==> config.mk <==
export PLATFORM = asap7
export DESIGN_NAME = led_sequencer_flat
export DESIGN_NICKNAME = d
export VERILOG_FILES = /design/src/rtl/led_sequencer_pkg.sv /design/src/rtl/led_sequencer_if.sv /design/src/rtl/led_sequencer_step_qual.sv /design/src/rtl/led_sequencer.sv /design/src/flat_wrapper.sv
export SDC_FILE = /design/constraint.sdc
export NUM_CORES = 1
export LEC_CHECK = 0
export ABC_AREA = 1
export BUFFER_PORTS_ARGS = -buffer_cell BUFx3_ASAP7_75t_R
export CORE_ASPECT_RATIO = 0.7
export CORE_UTILIZATION = 55
export CORNER = BC
export DETAILED_ROUTE_END_ITERATION = 10
export GPL_TIMING_DRIVEN = 0
export PLACE_DENSITY = 0.76
export SYNTH_ARGS = -nofsm -noshare
export SYNTH_HDL_FRONTEND = slang
export SYNTH_SLANG_ARGS = --single-unit
==> constraint.sdc <==
# times in ps, capacitances in fF
create_clock -name clk_in -period 220 [get_ports clk_in]
set_clock_uncertainty 20 [all_clocks]
set_input_delay 33 -clock clk_in [delete_from_list [all_inputs] [get_ports clk_in]]
set_output_delay 33 -clock clk_in [all_outputs]
set_load 2 [all_outputs]
==> src/rtl/led_sequencer_pkg.sv <==
// rtl/led_sequencer_pkg.sv - led_pkg: mode/direction types and the per-mode seed pattern
package led_pkg;

    typedef enum logic [1:0] {
        ROT_L  = 2'd0,
        ROT_R  = 2'd1,
        BOUNCE = 2'd2,
        COUNT  = 2'd3
    } led_mode_t;

    typedef enum logic {
        UP = 1'b0,
        DN = 1'b1
    } dir_t;

    localparam int MAX_LEDS = 16;

    // Starting pattern of a mode, right-aligned in a MAX_LEDS-wide word
    function automatic logic [MAX_LEDS-1:0] seed(led_mode_t mode, int n);
        case (mode)
            ROT_R:   seed = MAX_LEDS'(1) << (n - 1);
            COUNT:   seed = '0;
            default: seed = MAX_LEDS'(1);
        endcase
    endfunction

endpackage

==> src/rtl/led_sequencer_if.sv <==
// rtl/led_sequencer_if.sv - tick/mode inputs and LED/wrap outputs of the sequencer
interface led_sequencer_if #(
    parameter int NUM_LEDS = 4
);
    logic                tick_in;
    logic [1:0]          sw;
    logic [NUM_LEDS-1:0] led;
    logic                wrap;

    modport master (output tick_in, output sw, input led, input wrap);
    modport slave  (input tick_in, input sw, output led, output wrap);
endinterface

==> src/rtl/led_sequencer_step_qual.sv <==
// rtl/led_sequencer_step_qual.sv - tick qualifier, rising-edge detect when LED_SEQ_EDGE_EN is defined
module led_step_qual (
    input  logic clk_in,
    input  logic rst_n,
    input  logic tick_in,
    output logic step
);
`ifdef LED_SEQ_EDGE_EN
    logic tick_dly_d;
    logic tick_dly_q;

    // Previous tick level for edge detection
    always_comb begin
        tick_dly_d = tick_in;
    end

    // Tick history register, cleared so a tick high out of reset counts as an edge
    always_ff @(posedge clk_in) begin
        if (!rst_n) begin
            tick_dly_q <= 1'b0;
        end else begin
            tick_dly_q <= tick_dly_d;
        end
    end

    assign step = tick_in & ~tick_dly_q;
`else
    logic unused_clk_rst;

    // Divider already delivers single-cycle pulses, so every high cycle is a step
    assign unused_clk_rst = clk_in ^ rst_n;
    assign step           = tick_in;
`endif
endmodule

==> src/rtl/led_sequencer.sv <==
// rtl/led_sequencer.sv - steps an LED pattern per tick in one of four modes (option: LED_SEQ_EDGE_EN)
module led_sequencer
    import led_pkg::*;
#(
    parameter int NUM_LEDS = 4
) (
    input  logic               clk_in,
    input  logic               rst_n,
    led_sequencer_if.slave     bus
);
    localparam logic [NUM_LEDS-1:0] LED_ONE = NUM_LEDS'(1);

    logic                step;
    led_mode_t           mode_d, mode_q;
    led_mode_t           active_d, active_q;
    dir_t                dir_d, dir_q;
    logic [NUM_LEDS-1:0] led_d, led_q;
    logic                wrap_d, wrap_q;
    logic [MAX_LEDS-1:0] seed_cur_w, seed_new_w;
    logic [NUM_LEDS-1:0] seed_cur;
    logic                one_hot;
    logic                advanced;

    led_step_qual u_step_qual (
        .clk_in  (clk_in),
        .rst_n   (rst_n),
        .tick_in (bus.tick_in),
        .step    (step)
    );

    // Next pattern, mode and direction for the current step
    always_comb begin
        mode_d     = led_mode_t'(bus.sw);
        active_d   = active_q;
        dir_d      = dir_q;
        led_d      = led_q;
        wrap_d     = 1'b0;
        advanced   = 1'b0;
        seed_cur_w = seed(active_q, NUM_LEDS);
        seed_new_w = seed(mode_q, NUM_LEDS);
        seed_cur   = seed_cur_w[NUM_LEDS-1:0];
        one_hot    = (led_q != '0) && ((led_q & (led_q - LED_ONE)) == '0);
        if (step) begin
            if (mode_q != active_q) begin
                active_d = mode_q;
                led_d    = seed_new_w[NUM_LEDS-1:0];
                dir_d    = UP;
            end else begin
                case (active_q)
                    ROT_L: begin
                        if (one_hot) begin
                            led_d    = {led_q[NUM_LEDS-2:0], led_q[NUM_LEDS-1]};
                            advanced = 1'b1;
                        end else begin
                            led_d = seed_cur;
                        end
                    end
                    ROT_R: begin
                        if (one_hot) begin
                            led_d    = {led_q[0], led_q[NUM_LEDS-1:1]};
                            advanced = 1'b1;
                        end else begin
                            led_d = seed_cur;
                        end
                    end
                    BOUNCE: begin
                        if (!one_hot) begin
                            led_d = seed_cur;
                            dir_d = UP;
                        end else begin
                            advanced = 1'b1;
                            if (dir_q == UP) begin
                                if (led_q[NUM_LEDS-1]) begin
                                    led_d = led_q >> 1;
                                    dir_d = DN;
                                end else begin
                                    led_d = led_q << 1;
                                end
                            end else begin
                                if (led_q[0]) begin
                                    led_d = led_q << 1;
                                    dir_d = UP;
                                end else begin
                                    led_d = led_q >> 1;
                                end
                            end
                        end
                    end
                    default: begin
                        led_d    = led_q + LED_ONE;
                        advanced = 1'b1;
                    end
                endcase
                wrap_d = advanced && (led_d == seed_cur);
            end
        end
    end

    // Mode FSM and registered outputs; reset wins over a same-cycle tick
    always_ff @(posedge clk_in) begin
        if (!rst_n) begin
            mode_q   <= ROT_L;
            active_q <= ROT_L;
            dir_q    <= UP;
            led_q    <= LED_ONE;
            wrap_q   <= 1'b0;
        end else begin
            mode_q   <= mode_d;
            active_q <= active_d;
            dir_q    <= dir_d;
            led_q    <= led_d;
            wrap_q   <= wrap_d;
        end
    end

    assign bus.led  = led_q;
    assign bus.wrap = wrap_q;
endmodule

==> src/flat_wrapper.sv <==
// flat-port wrapper written by rule: the top's interface ports become plain ports
module led_sequencer_flat import led_pkg::*;
#(
    parameter int NUM_LEDS = 4
)
  (clk_in, rst_n, bus_tick_in, bus_sw, bus_led, bus_wrap);
  led_sequencer_if #(.NUM_LEDS(NUM_LEDS)) bus_i ();
  input  logic clk_in;
  input  logic rst_n;
  input wire logic [$bits(bus_i.tick_in)-1:0] bus_tick_in;
  input wire logic [$bits(bus_i.sw)-1:0] bus_sw;
  output wire logic [$bits(bus_i.led)-1:0] bus_led;
  output wire logic [$bits(bus_i.wrap)-1:0] bus_wrap;
  assign bus_i.tick_in = bus_tick_in;
  assign bus_i.sw = bus_sw;
  assign bus_led = bus_i.led;
  assign bus_wrap = bus_i.wrap;
  led_sequencer #(.NUM_LEDS(NUM_LEDS)) u_core (.clk_in(clk_in), .rst_n(rst_n), .bus(bus_i));
endmodule
### Yosys cells after proc, flatten, opt, wreduce, memory -nomap -nowiden

Index checks and enable logic that the tools add are counted.

| operators by class | value |
|---|---|
| mux-type cells | 22 |
| reductions and logical operators | 10 |
| equal/unequal tests | 7 |
| add/subtract/negate cells | 2 |
| bitwise operators | 3 |

Operators by type and width:

| kind | count |
|---|---|
| two-way mux 4 bit | 9 |
| one-hot mux 4 bit (2 select lines) | 2 |
| one-hot mux 4 bit (3 select lines) | 1 |
| two-way mux 1 bit | 10 |
| == test 2 bit (second input constant) | 3 |
| OR reduction 3 bit | 2 |
| adder 4 x 1 -> 4 bit (second input constant) | 1 |
| bitwise AND 4 bit | 1 |
| == test 2 x 1 -> 1 bit (second input constant) | 2 |
| == test 4 bit | 1 |
| logical NOT 4 bit | 1 |
| AND reduction 2 bit | 2 |
| nonzero test 4 bit | 1 |
| subtractor 4 x 1 -> 4 bit (second input constant) | 1 |
| logical AND 1 bit | 2 |
| logical NOT 2 bit | 1 |
| inequality test 2 bit | 1 |
| NOT 1 bit | 2 |
| nonzero test 2 bit | 1 |

| word-level totals | value |
|---|---|
| input bits | 5 |
| flip-flop bits (word level) | 10 |

### Logic depth before layout (Yosys ltp)

Gate-level depths: netlist (run 1).

| depth | value |
|---|---|
| depth in word-level cells | 10 |
| depth in mapped cells | 10 |
| depth with buffers taken out | 9 |

### By module

From an unflattened synthesis (run 1), not the netlist that was laid out.

| second synthesis, totals | value |
|---|---|
| cells, all modules | 120 |
| area, all modules | 14.041 um^2 |

Modules (own cells, without submodules):

| module | cells an instance | area each (um^2) | instances |
|---|---|---|---|
| led_sequencer | 119 | 13.968 | 1 |
| led_step_qual | 1 | 0.073 | 1 |

### Worst setup path after synthesis (run 1)

No wires, ideal clock.

| timing | value |
|---|---|
| kind | register -> register |
| start | register u_core.active_q[0] |
| end | register u_core.wrap_q, in the netlist u_core.bus.wrap |
| arrival | 151.3 ps |
| required time | 184.8 ps |
| path buffers | 1 |
| cell stages (with the launch flop) | 11 |
| setup slack | 33.4 ps |
| path through | DFFHQNx1 -> BUFx6f -> INVx1 -> NOR2x1 -> NAND3x1 -> NAND2x1 -> AOI21x1 -> NAND3x1 -> NOR2x1 -> NAND2x1 -> NOR2x1 |

| between the ends | value |
|---|---|
| cells in the longest elaborated chain, start to end | 8 |
| elaborated cells on any way between the ends | 19 |
| those cells by class | eq/ne (5); mux (10); reduce/logical (4) |

Ends and longest elaborated chain:

| element | RTL line | source |
|---|---|---|
| start: declaration | led_sequencer.sv:15 | `led_mode_t active_d, active_q;` |
| start signal: assignment | led_sequencer.sv:109 | `active_q <= active_d;` |
| == test 2 bit / == test 2 x 1 -> 1 bit (equally long branches) | led_sequencer_pkg.sv:20, led_sequencer.sv:49 |  |
| one-hot mux 4 bit (2 select lines) | led_sequencer_pkg.sv:20 | `case (mode)` |
| two-way mux 4 bit, on equally long branches | led_sequencer.sv:67, led_sequencer.sv:51, led_sequencer.sv:59 |  |
| one-hot mux 4 bit (3 select lines) | led_sequencer.sv:49 | `case (active_q)` |
| two-way mux 4 bit | led_sequencer.sv:44 | `if (mode_q != active_q) begin` |
| two-way mux 4 bit | led_sequencer.sv:43 | `if (step) begin` |
| == test 4 bit | led_sequencer.sv:94 | `wrap_d = advanced && (led_d == seed_cur);` |
| logical AND 1 bit | led_sequencer.sv:94 |  |
| end signal: assignment | led_sequencer.sv:112 | `wrap_q <= wrap_d;` |
| end: declaration | led_sequencer.sv:18 | `logic wrap_d, wrap_q;` |

Several ways; a longest one is shown, not always the timed one. The select of a mux whose other input is x is not followed.
A chain may end at the register's enable or synchronous reset.

### Worst setup path in the final report (run 1)

Ends and elaborated chain as after synthesis.

==> results.md, run 1 <==
* Crit path cell chain: BUFx6f -> INVx1 -> NOR2x1 -> NAND3x1 -> NAND2x1 -> AOI21x1 -> NAND3x1 -> NOR2x1 -> NAND2x1 -> NOR2x1
* Clock slew at reported path FFs at 15 ps
* Endpoint class of the critical path: register
* CP startpoint kind: register
* Crit-path max FO at 7
* Most common cell on crit path: NOR2x1
* Hold_sp: bus_sw[1]
* Deepest clock path buffer count at 2
* Peak VDD IR at 3.049 mV
* DR vias at 1,060
* Final setup violating endpoints at 0
* Hold WC Path Type: in -> reg
* IO buf count at 9
* Leak at 11.61 nW
* Relative slew slack at 86.81%
* Starting Density at slightly below 60%
* Hold Crit Depth at 3
* Outcome: completed
* R2r setup slk at around 25 ps
* Sequential area share after synthesis at 19.86%
* Number of nets in the layout at 146
* Total CTS buffers at 3
* Cell family with most CP delay: simple AND/OR/NAND/NOR gates
* WL final at 247 µm
* R2R depth at 10
* Post-synthesis register bit count at 10
* FMAX at 5130 MHz
* Vias in the first global route at 961
* Vias per cell at ~6.2
* Crit path kind: reg -> reg
* Max cap viols at 0
* TNS Setup at 0 ps
* Ys async rst share at 0%
* Gr usage total at 6.321%
* Skew-Pair Late Insertion Delay at 30 ps
* Pin count of the biggest net entering global routing at 11
* CORE AREA at 24.71 µm²
* Levels on crit path at 10
* Tightest hold margin at 5.028 ps
* Top FF cell, synth: DFFHQNx1
* Post-route antenna net violation count at 0
* Synth cell types at 26
* Syn-to-layout area delta at 15.09%
* Worst Max-Slew Pin Slew at 42.21 ps
* Top Ports at 10
* Worst R2R End: u_core.bus.wrap$_SDFF_PP0_
* Pre-antenna DRT Iters at 2
* WL/cell at 1.453 µm
* Placed cell area at 16.34 µm²
* Most common cell after layout, fill and taps aside: NAND2x1
* RSZ-0062 raised after global routing: no
* Syn avg cell area at 0.1184 µm²
* Syn Inst Count at 124
* Max stage delay cell, worst path: DFFHQNx1
* ANT cells at 0
* Fin area at around 17 µm²
* Clock root cell: BUFx2
* Most frequent cells in the layout: 17 x NAND2x1, 14 x NOR2x1, 13 x OAI21x1
* Die width at 8.175 µm
* Fillers at 141
* CTS sink cnt at 10
* Min cycle time layout at 194.9 ps
* Die ar. at roughly 52 µm²
* Worst EP arrival at 198 ps
* H-Tree Depth at 1
* Sink of the worst hold path: u_core.mode_q[1]$_SDFF_PN0_
* Worst Path Buf+Inv at 2
* Syn_nets at 129
* CTS tree: built
* Initial DRC Count at 9
* Slew Viols, Final at 0
* Total congestion overflow at 0
* Drt drc at 0
* Synth warn at 1
* Critical R2R Launch: u_core.active_q[0]$_SDFFE_PN0P_
* Max incr delay on CP at 38 ps
* CTS resizes at 0
* Layout cell share with drive strength beyond 1 at roughly a third
* DP HPWL at 200.9 µm
* Final Hold Viols at 0
* CP required at 223 ps
* GPL Wtd Cong at between 0.4 and 0.5
* Power density over the cells at between 10,000 and 15,000 mW/mm²
* Num rows at 15
* Period utilization at 88.60%
* Die H at around 6.3 µm
* First-pass GRT wire length at 417 µm
* Post-Syn Area at 14.68 µm²
worst max-delay path by stage:
stage,end,startpoint,slack (ps)
after floorplan,u_core.bus.wrap$_SDFF_PP0_,u_core.active_q[0]$_SDFFE_PN0P_,33
after global placement,u_core.bus.wrap$_SDFF_PP0_,u_core.active_q[0]$_SDFFE_PN0P_,21
after detailed placement,u_core.bus.wrap$_SDFF_PP0_,u_core.active_q[0]$_SDFFE_PN0P_,19
after CTS,u_core.bus.wrap$_SDFF_PP0_,u_core.active_q[0]$_SDFFE_PN0P_,25
after global routing,u_core.bus.wrap$_SDFF_PP0_,u_core.active_q[0]$_SDFFE_PN0P_,18
final,u_core.bus.wrap$_SDFF_PP0_,u_core.active_q[0]$_SDFFE_PN0P_,25
sequential cells by signal, indices dropped and copies added, names as in the netlist:
| signal | flops |
|---|---|
| u_core.active_q | 2 |
| u_core.mode_q | 2 |
| u_core.bus.wrap | 1 |
| u_core.bus.led | 4 |
| u_core.dir_q | 1 |
Yosys cell counts, types with 2 or more instances:
| cell type | number | share of area [%] |
|---|---|---|
| OAI21x1 | 13 | 10 |
| BUFx6f | 6 | 6.0 |
| OA211x2 | 3 | 2.4 |
| DFFHQNx1 | 10 | 20 |
| NAND2x1 | 17 | 10 |
| NOR2x2 | 3 | 3.0 |
| AOI211x1 | 2 | 2.4 |
| AOI21x1 | 2 | 1.6 |
| XOR2x1 | 4 | 4.8 |
| AND2x2 | 7 | 4.2 |
| OA21x2 | 4 | 2.8 |
| AND3x1 | 5 | 3.0 |
| AO21x1 | 5 | 3.0 |
| NAND3x1 | 3 | 3.3 |
| NAND2x2 | 4 | 4.0 |
| INVx1 | 11 | 3.3 |
| INVx2 | 3 | 1.2 |
| NOR2x1 | 14 | 8.3 |
metrics by stage:
| stage | util (%) | cells | total power, mW | worst slack (ps) |
|---|---|---|---|---|
| 6_report | 68.38 | 170 | 0.2377 | 25.07 |
| 5_1_grt | 68.38 | 170 | 0.2451 | 18.41 |
| 4_1_cts | 68.08 | 169 | 0.2382 | 24.76 |
| 3_5_place_dp | 66.14 | 163 | 0.1846 | 19.46 |
| 3_3_place_gp | 66.14 | 163 | 0.1840 | 20.63 |
| 2_1_floorplan | - | 124 | 0.1706 | 33.43 |
metal layers:
| metal | global-route usage [%] | wire (µm) |
|---|---|---|
| M2 | 16.10 | 103 |
| M3 | 11.09 | 112 |
| M4 | 2.644 | 25 |
| M5 | 1.173 | 5 |
| M6 | 0 | 0 |
| M7 | 0 | 0 |
worst reg2reg max path: stages, from the launching register on:
cell and delay (ps):
DFFHQNx1 38, BUFx6f 18, INVx1 24, NOR2x1 18, NAND3x1 13, NAND2x1 9, AOI21x1 14, NAND3x1 9
NOR2x1 10, NAND2x1 8, NOR2x1 8
what timing repair did:
action,CTS,global route
hold buffers,2,1
endpoints found under the hold margin,2,2
setup buffers,0,0
area by class of cell:
class,instances,area [µm²],share of cell area [%]
clock buffers,4,0.3353,1.984
plain buffers,7,0.9914,5.867
well taps,30,0.8748,5.177
flip-flops and latches,10,2.916,17.26
repair buffers,12,1.006,5.953
multi-input cells,91,9.929,58.76
inverters,16,0.8456,5.004
power breakdown:
group	switching (mW)	internal (mW)	leakage, nW
Sequential	0.00314	0.0746	1.60
Combinational	0.0626	0.0431	9.79
Clock	0.0251	0.0292	0.217
cell families (layout without fill, tap and decap cells):
| family | count (synthesis) | in the layout | synth area share (%) |
|---|---|---|---|
| compound gates | 31 | 31 | 24.43 |
| flops | 10 | 10 | 19.86 |
| xor+xnor | 4 | 4 | 4.767 |
| simple gates | 56 | 56 | 38.43 |
| buf+inv | 23 | 39 | 12.51 |
No activity file was read; power rests on OpenSTA's default activity.
==> run 2, diff against run 1 <==
Settings changed: GPL_ROUTABILITY_DRIVEN set to 1, RECOVER_POWER set to 25, SYNTH_HIERARCHICAL set to 1, SYNTH_MINIMUM_KEEP_SIZE set to 0.
==> run 2 against run 1 <==
  * Register-to-register slack got worse by 21 ps
  * Combinational power shrank 21%
  * Sequential share of layout area rose by 1.1 points
  * Flip-flop and latch count stayed put
  * Non-clock buffer count is 3 lower
  * First-iteration DRC count rose to 2.6 times the previous value
  * Count of clock-buffer cells in the layout decreased by 1
  * Critical path type unchanged
  * Largest cell class unchanged
  * Largest power group unchanged
==> results.md, run 2 <==
* Outcome: completed
* GPL Wtd Cong at 0.4670 (-0.95%)
* Top FF cell, synth: DFFHQNx1
* H-Tree Depth at 1 (unchanged)
* Die ar. at 50.05 µm² (-3.2%)
* Largest area contributor in the netlist: DFFHQNx1
* Crit path cell chain: NAND2x2 -> NOR2x2 -> OAI21x1 -> NOR2x1 -> NOR2x1 -> OAI22x1 -> AND2x4
* Clock slew at reported path FFs at 13 ps (-2 ps)
* Min cycle time layout at 215.5 ps (+20.53 ps)
* Synth warn at 34 (+33)
* Max stage delay cell, worst path: DFFHQNx1
* Max reg flops at 4 (unchanged)
* Syn_nets at 125 (-3.1%)
* R2r setup slk at 5 ps (-21 ps)
* Peak VDD IR at 1.864 mV (-39%)
* Vias in the first global route at 943 (-1.9%)
* Postcts setup bufs at 0 (unchanged)
* Post-Syn Area at 14.04 µm² (-4.4%)
* Hold_sp: bus_sw[0]
* ANT cells at 0 (unchanged)
* First-pass GRT wire length at 404 µm (-3.1%)
* Most common cell after layout, fill and taps aside: NOR2x1
* CTS tree: built
* Seq. cell area at 2.916 µm² (unchanged)
* RSZ-0062 raised after global routing: no
* CORE AREA at 24.28 µm² (-1.8%)
* Final Hold Viols at 0 (unchanged)
* CTS Hold Bufs at 2 (unchanged)
* Skew-Pair Late Insertion Delay at 29 ps (about the same)
* Vias per cell at 6.006 (-3.7%)
* Critical R2R Launch: u_core/bus.led[1]$_SDFFE_PN0P_
* Num rows at 15 (unchanged)
* Gr usage total at 6.502% (+0.18 points)
* WL/cell at 1.463 µm (+0.69%)
* DR vias at 973 (-8.2%)
* Pre-antenna DRT Iters at 2 (unchanged)
* Syn-to-layout area delta at 13.18%
* Initial DRC Count at 23 (+14)
* Most frequent cells after synthesis: 19 x NOR2x1, 15 x NAND2x1, 12 x INVx1, 10 x DFFHQNx1, 9 x OAI21x1
* Max cap viols at 0 (unchanged)
* Ys async rst share at 0% (unchanged)
* Starting Density at 57.84% (-1.6 points)
* Sink of the worst hold path: u_core/mode_q[0]$_SDFF_PN0_
* Sequential area share after synthesis at 20.77% (+0.91 points)
* Crit path kind: reg -> reg
* Post-synthesis register bit count at 10 (unchanged)
* Endpoint class of the critical path: register
* Top-area cell type share of the netlist area at 20.77% (+0.91 points)
* FMAX at 4641 MHz (-9.5%)
* Placed cells at 157 (-3.7%)
* Power density over the cells at 12,660 mW/mm² (-10%)
* Fin cells at 162 (-4.7%)
* Slew Viols, Final at 0 (unchanged)
* Syn Inst Count at 120 (-3.2%)
* Crit-path max FO at 6 (-1)
* Deepest clock path buffer count at 2 (unchanged)
* Total congestion overflow at 0 (unchanged)
* Hold WC Path Type: in -> reg
* R2R depth at 7 (-3)
* CTS resizes at 0 (unchanged)
* Most common cell in the netlist: NOR2x1
* Final setup violating endpoints at 0 (unchanged)
* Most common cell on crit path: NOR2x1
* Syn avg cell area at 0.1170 µm² (-1.2%)
* Max incr delay on CP at 58 ps (+20 ps)
* Worst EP arrival at 220 ps (+22 ps)
* Synth cell types at 27 (+3.8%)
* WL final at 237 µm (-4.0%)
* CP startpoint kind: register
* Worst Max-Slew Pin Slew at 55.35 ps (+13.13 ps)
* Drt drc at 0 (unchanged)
* Fillers at 142 (+0.71%)
* Post-route antenna net violation count at 0 (unchanged)
* Most area-consuming cells after synthesis: DFFHQNx1 21%, NOR2x1 12%, NAND2x1 9.3%
* Total CTS buffers at 3 (unchanged)
* IO buf count at 7 (-2)
* Multi-input gate area at 9.492 µm² (-4.4%)
* Pin count of the biggest net entering global routing at 11 (unchanged)
* Relative slew slack at 82.70% (-4.1 points)
* CP required at 225 ps (about the same)
* Layout cell share with drive strength beyond 1 at 34.09% (-0.91 points)
* Number of nets in the layout at 139 (-4.8%)
* Die H at 6.227 µm (-1.5%)
* TNS Setup at 0 ps (unchanged)
* Placed cell area at 15.53 µm² (-5.0%)
* Top Ports at 10 (unchanged)
* Die width at 8.038 µm (-1.7%)
* Clock root cell: BUFx2
* Most frequent cells in the layout: 19 x NOR2x1, 15 x NAND2x1, 12 x INVx1
* Leak at 10.48 nW (-9.8%)
* CTS sink cnt at 10 (unchanged)
* Worst R2R End: u_core/bus.led[2]$_SDFFE_PN0P_
* Hold Crit Depth at 3 (unchanged)
* Period utilization at 97.94% (+9.3 points)
* Fin area at 15.89 µm² (-6.0%)
* DP HPWL at 194.2 µm (-3.3%)
==> run 2: changes by cell type after synthesis, moves of 3 or more <==
cell     before  now
AO21x1        5    0
AOI21x1       2    8
NOR2x1       14   19
BUFx6f        6    3
OAI21x1      13    9
AND2x2        7    4
BUFx2         0    3
XOR2x1        4    0
==> run 2: worst max path at each step <==
stage	from	end	slack [ps]	depth (start not counted)
floorplan	u_core/bus.led[1]$_SDFFE_PN0P_	u_core/bus.led[2]$_SDFFE_PN0P_	24	7
global placement	u_core/bus.led[1]$_SDFFE_PN0P_	u_core/bus.led[2]$_SDFFE_PN0P_	11	7
detailed placement	u_core/bus.led[1]$_SDFFE_PN0P_	u_core/bus.led[2]$_SDFFE_PN0P_	9	7
CTS	u_core/bus.led[1]$_SDFFE_PN0P_	u_core/bus.led[2]$_SDFFE_PN0P_	7	7
global route	u_core/bus.led[1]$_SDFFE_PN0P_	u_core/bus.led[2]$_SDFFE_PN0P_	2	7
finish	u_core/bus.led[1]$_SDFFE_PN0P_	u_core/bus.led[2]$_SDFFE_PN0P_	5	7
==> run 2: worst max-delay path, delay by kind of cell, from the launching register on <==
family / cells / cell delay, ps
and+or+nand+nor: 5 / 91
DFF: 1 / 58
AOI/OAI and AO/OA: 2 / 40
==> run 2: final cells by class <==
cell class	count	area share (%)
Clock buffer	3	1.376
Timing Repair Buffer	9	4.771
Tap cell	30	5.505
Inverter	17	5.413
Multi-Input combinational cell	86	59.72
Buffer	7	4.862
Sequential cell	10	18.35
==> run 2: logic make-up after synthesis <==
family,after synthesis,share of synthesized area (%)
buf+inv,24,11.63
compound gates,29,24.40
xor+xnor,4,4.673
flops,10,20.77
simple gates,53,38.53
==> run 2: per-stage QoR <==
step,setup WS [ps],util [%],hold WS (ps),total power [mW]
after global routing,1.872,65.47,6.342,0.2067
after global placement,11.38,63.96,25.92,0.1612
after CTS,7.034,65.47,6.415,0.2010
final,4.539,65.47,6.503,0.2012
after floorplan,24.27,-,15.15,0.1519
after detailed placement,9.086,63.96,26.22,0.1619
==> run 2: power by group <==
part / switching, mW / internal [mW]
clock network: 0.0220 / 0.0184
registers: 0.00413 / 0.0732
logic: 0.0504 / 0.0330
==> run 2: routing by layer <==
metal  track usage [%]  vias to the layer above  routed length (µm)
M1                   -                      405                   -
M2               14.86                      517                 111
M3               12.69                       45                 104
M4               2.591                        6                  15
M5               1.430                        0                   6
M6                   0                        0                   0
M7                   0                        -                   0
==> run 3, diff against run 2 <==
Settings changed: CORE_ASPECT_RATIO 0.7 to 1.2, CTS_CLUSTER_SIZE set to 8.
==> run 3 against run 2 <==
  * Routed wire length shrank 4.6%
  * Cell count grew 6.8%
  * First-iteration DRC count shrank 65%
  * Combinational power is essentially flat
  * Total power grew 6.8%
  * Die area shrank 0.48%
  * Fmax grew 4.0%
  * Critical endpoint unchanged
==> results.md, run 3 (synthesis results as in run 2) <==
* Outcome: completed
* IO buf count at 7 (unchanged)
* R2r setup slk at 13 ps (+8 ps)
* Skew-Pair Late Insertion Delay at 30 ps (about the same)
* CP required at 228 ps (+3 ps)
* Syn-to-layout area delta at 16.09%
* Drt drc at 0 (unchanged)
* Relative slew slack at 83.51% (+0.80 points)
* Die width at 6.612 µm (-18%)
* RSZ-0062 raised after global routing: no
* Most common cell after layout, fill and taps aside: NOR2x1
* Most frequent cells in the layout: 19 x NOR2x1, 15 x NAND2x1, 12 x INVx1
* Max reg flops at 4 (unchanged)
* Layout cell share with drive strength beyond 1 at 34.59% (+0.50 points)
* Pre-CTS WS at 11.31 ps (+2.223 ps)
* Die H at 7.534 µm (+21%)
* Final Hold Viols at 0 (unchanged)
* Peak VDD IR at 4.182 mV (+120%)
* CP startpoint kind: register
* ANT cells at 0 (unchanged)
* Pre-antenna DRT Iters at 2 (unchanged)
* Crit path kind: reg -> reg
* Vias per cell at 5.428 (-9.6%)
* CORE AREA at 24.49 µm² (+0.90%)
* Die ar. at 49.81 µm² (-0.48%)
* Cell family with most CP delay: simple AND/OR/NAND/NOR gates
* Final setup violating endpoints at 0 (unchanged)
* DP HPWL at 197.1 µm (+1.5%)
* Crit-path max FO at 6 (unchanged)
* Number of nets in the layout at 139 (unchanged)
* Gr usage total at 6.127% (-0.38 points)
* Worst EP arrival at 215 ps (-5 ps)
* Power density over the cells at 13,170 mW/mm² (+4.1%)
* DR vias at 939 (-3.5%)
* TNS Setup at 0 ps (unchanged)
* Sink of the worst hold path: u_core/mode_q[1]$_SDFF_PN0_
* Min cycle time layout at 207.1 ps (-8.324 ps)
* CTS tree: built
* Clock root cell: BUFx2
* FMAX at 4828 MHz (+4.0%)
* Crit path cell chain: NAND2x2 -> NOR2x2 -> OAI21x1 -> NOR2x1 -> NOR2x1 -> OAI22x1 -> AND2x4
* R2R depth at 7 (unchanged)
* Num rows at 20 (+5)
* Total CTS buffers at 3 (unchanged)
* Pin count of the biggest net entering global routing at 11 (unchanged)
* Worst Path Buf+Inv at 0 (unchanged)
* Leak at 10.56 nW (+0.83%)
* GPL Wtd Cong at 0.4866 (+4.2%)
* Deepest clock path buffer count at 2 (unchanged)
* Post-route setup slack at 12.86 ps (+8.324 ps)
* Top Ports at 10 (unchanged)
* Hold WC Path Type: in -> reg
* Hold Crit Depth at 3 (unchanged)
* Max incr delay on CP at 57 ps (about the same)
* Endpoint class of the critical path: register
* Hold_sp: bus_sw[1]
* M4 WL at 12 µm (-20%)
* H-Tree Depth at 1 (unchanged)
* Slew Viols, Final at 0 (unchanged)
* WL/cell at 1.306 µm (-11%)
* Most common cell on crit path: NOR2x1
* Postcts setup bufs at 0 (unchanged)
* WL final at 226 µm (-4.6%)
* Max stage delay cell, worst path: DFFHQNx1
* Vias in the first global route at 966 (+2.4%)
* Max cap viols at 0 (unchanged)
* Critical R2R Launch: u_core/bus.led[1]$_SDFFE_PN0P_
* WL M3 at 130 µm (+25%)
* Initial DRC Count at 8 (-65%)
* M2 WL at 79 µm (-29%)
* CTS sink cnt at 10 (unchanged)
* Total congestion overflow at 0 (unchanged)
* First-pass GRT wire length at 393 µm (-2.7%)
* Starting Density at 57.32% (-0.51 points)
* Period utilization at 94.15% (-3.8 points)
* Post-route antenna net violation count at 0 (unchanged)
* Clock slew at reported path FFs at 16 ps (+3 ps)
* Worst Max-Slew Pin Slew at 52.78 ps (-2.571 ps)
* Worst R2R End: u_core/bus.led[2]$_SDFFE_PN0P_
## run 3: cell count changes in the layout (fill, tap and decap cells not counted)
cell,previous run,this run
BUFx4f,1,2
## run 3: what timing repair did
item                       in CTS  in global routing
gates resized for setup         0                  0
hold buffers                    2                  0
hold endpoints to repair        2                  0
setup endpoints to repair       0                  0
## run 3: layer usage
layer | part of all wire, % | global-route usage, % | vias to the layer above
M5 | 1.3 | 1.508 | 0
M4 | 5.3 | 1.901 | 7
M3 | 58 | 14.67 | 28
M2 | 35 | 11.13 | 499
M7 | 0 | 0 | -
M6 | 0 | 0 | 0
M1 | - | - | 405
## run 3: where the power goes
part	internal, mW	total, mW	switching [mW]
Clock	0.0292	0.0545	0.0253
Combinational	0.0330	0.0832	0.0502
Sequential	0.0731	0.0771	0.00400
Total	0.135	0.215	0.0794
## run 3: final cells by class
type                            instances  area [µm²]
Buffer                                  7      0.7727
Inverter                               17      0.8602
Clock buffer                            4      0.3353
Multi-Input combinational cell         86       9.492
Fill cell                             162       8.194
Sequential cell                        10       2.916
Timing Repair Buffer                    9      0.7582
Tap cell                               40       1.166
## run 3: worst max path at each step
stage / from / to / slack (ps) / depth (start not counted)
global placement: u_core/active_q[1]$_SDFFE_PN0P_ / u_core/bus.led[2]$_SDFFE_PN0P_ / 13 / 7
detailed placement: u_core/active_q[1]$_SDFFE_PN0P_ / u_core/bus.led[2]$_SDFFE_PN0P_ / 11 / 7
CTS: u_core/bus.led[1]$_SDFFE_PN0P_ / u_core/bus.led[2]$_SDFFE_PN0P_ / 13 / 7
global route: u_core/bus.led[1]$_SDFFE_PN0P_ / u_core/bus.led[2]$_SDFFE_PN0P_ / 7 / 7
floorplan: u_core/bus.led[1]$_SDFFE_PN0P_ / u_core/bus.led[2]$_SDFFE_PN0P_ / 24 / 7
finish: u_core/bus.led[1]$_SDFFE_PN0P_ / u_core/bus.led[2]$_SDFFE_PN0P_ / 13 / 7
## run 3: worst reg2reg max path, stage delays in order (launching register included)
cell and delay [ps]:
DFFHQNx1 57, NAND2x2 23, NOR2x2 16, OAI21x1 28, NOR2x1 18, NOR2x1 16
OAI22x1 13, AND2x4 16
## run 3: per-stage QoR
stage / hold WS [ps] / cells / power [mW] / instance area (µm²) / utilization, %
4_1_cts: 4.496 / 173 / 0.2156 / 16.30 / 66.55
2_1_floorplan: 15.15 / 120 / 0.1519 / 14.04 / -
5_1_grt: 3.866 / 173 / 0.2204 / 16.30 / 66.55
3_5_place_dp: 26.08 / 167 / 0.1619 / 15.82 / 64.58
6_report: 4.517 / 173 / 0.2147 / 16.30 / 66.55
3_3_place_gp: 25.99 / 167 / 0.1609 / 15.82 / 64.58
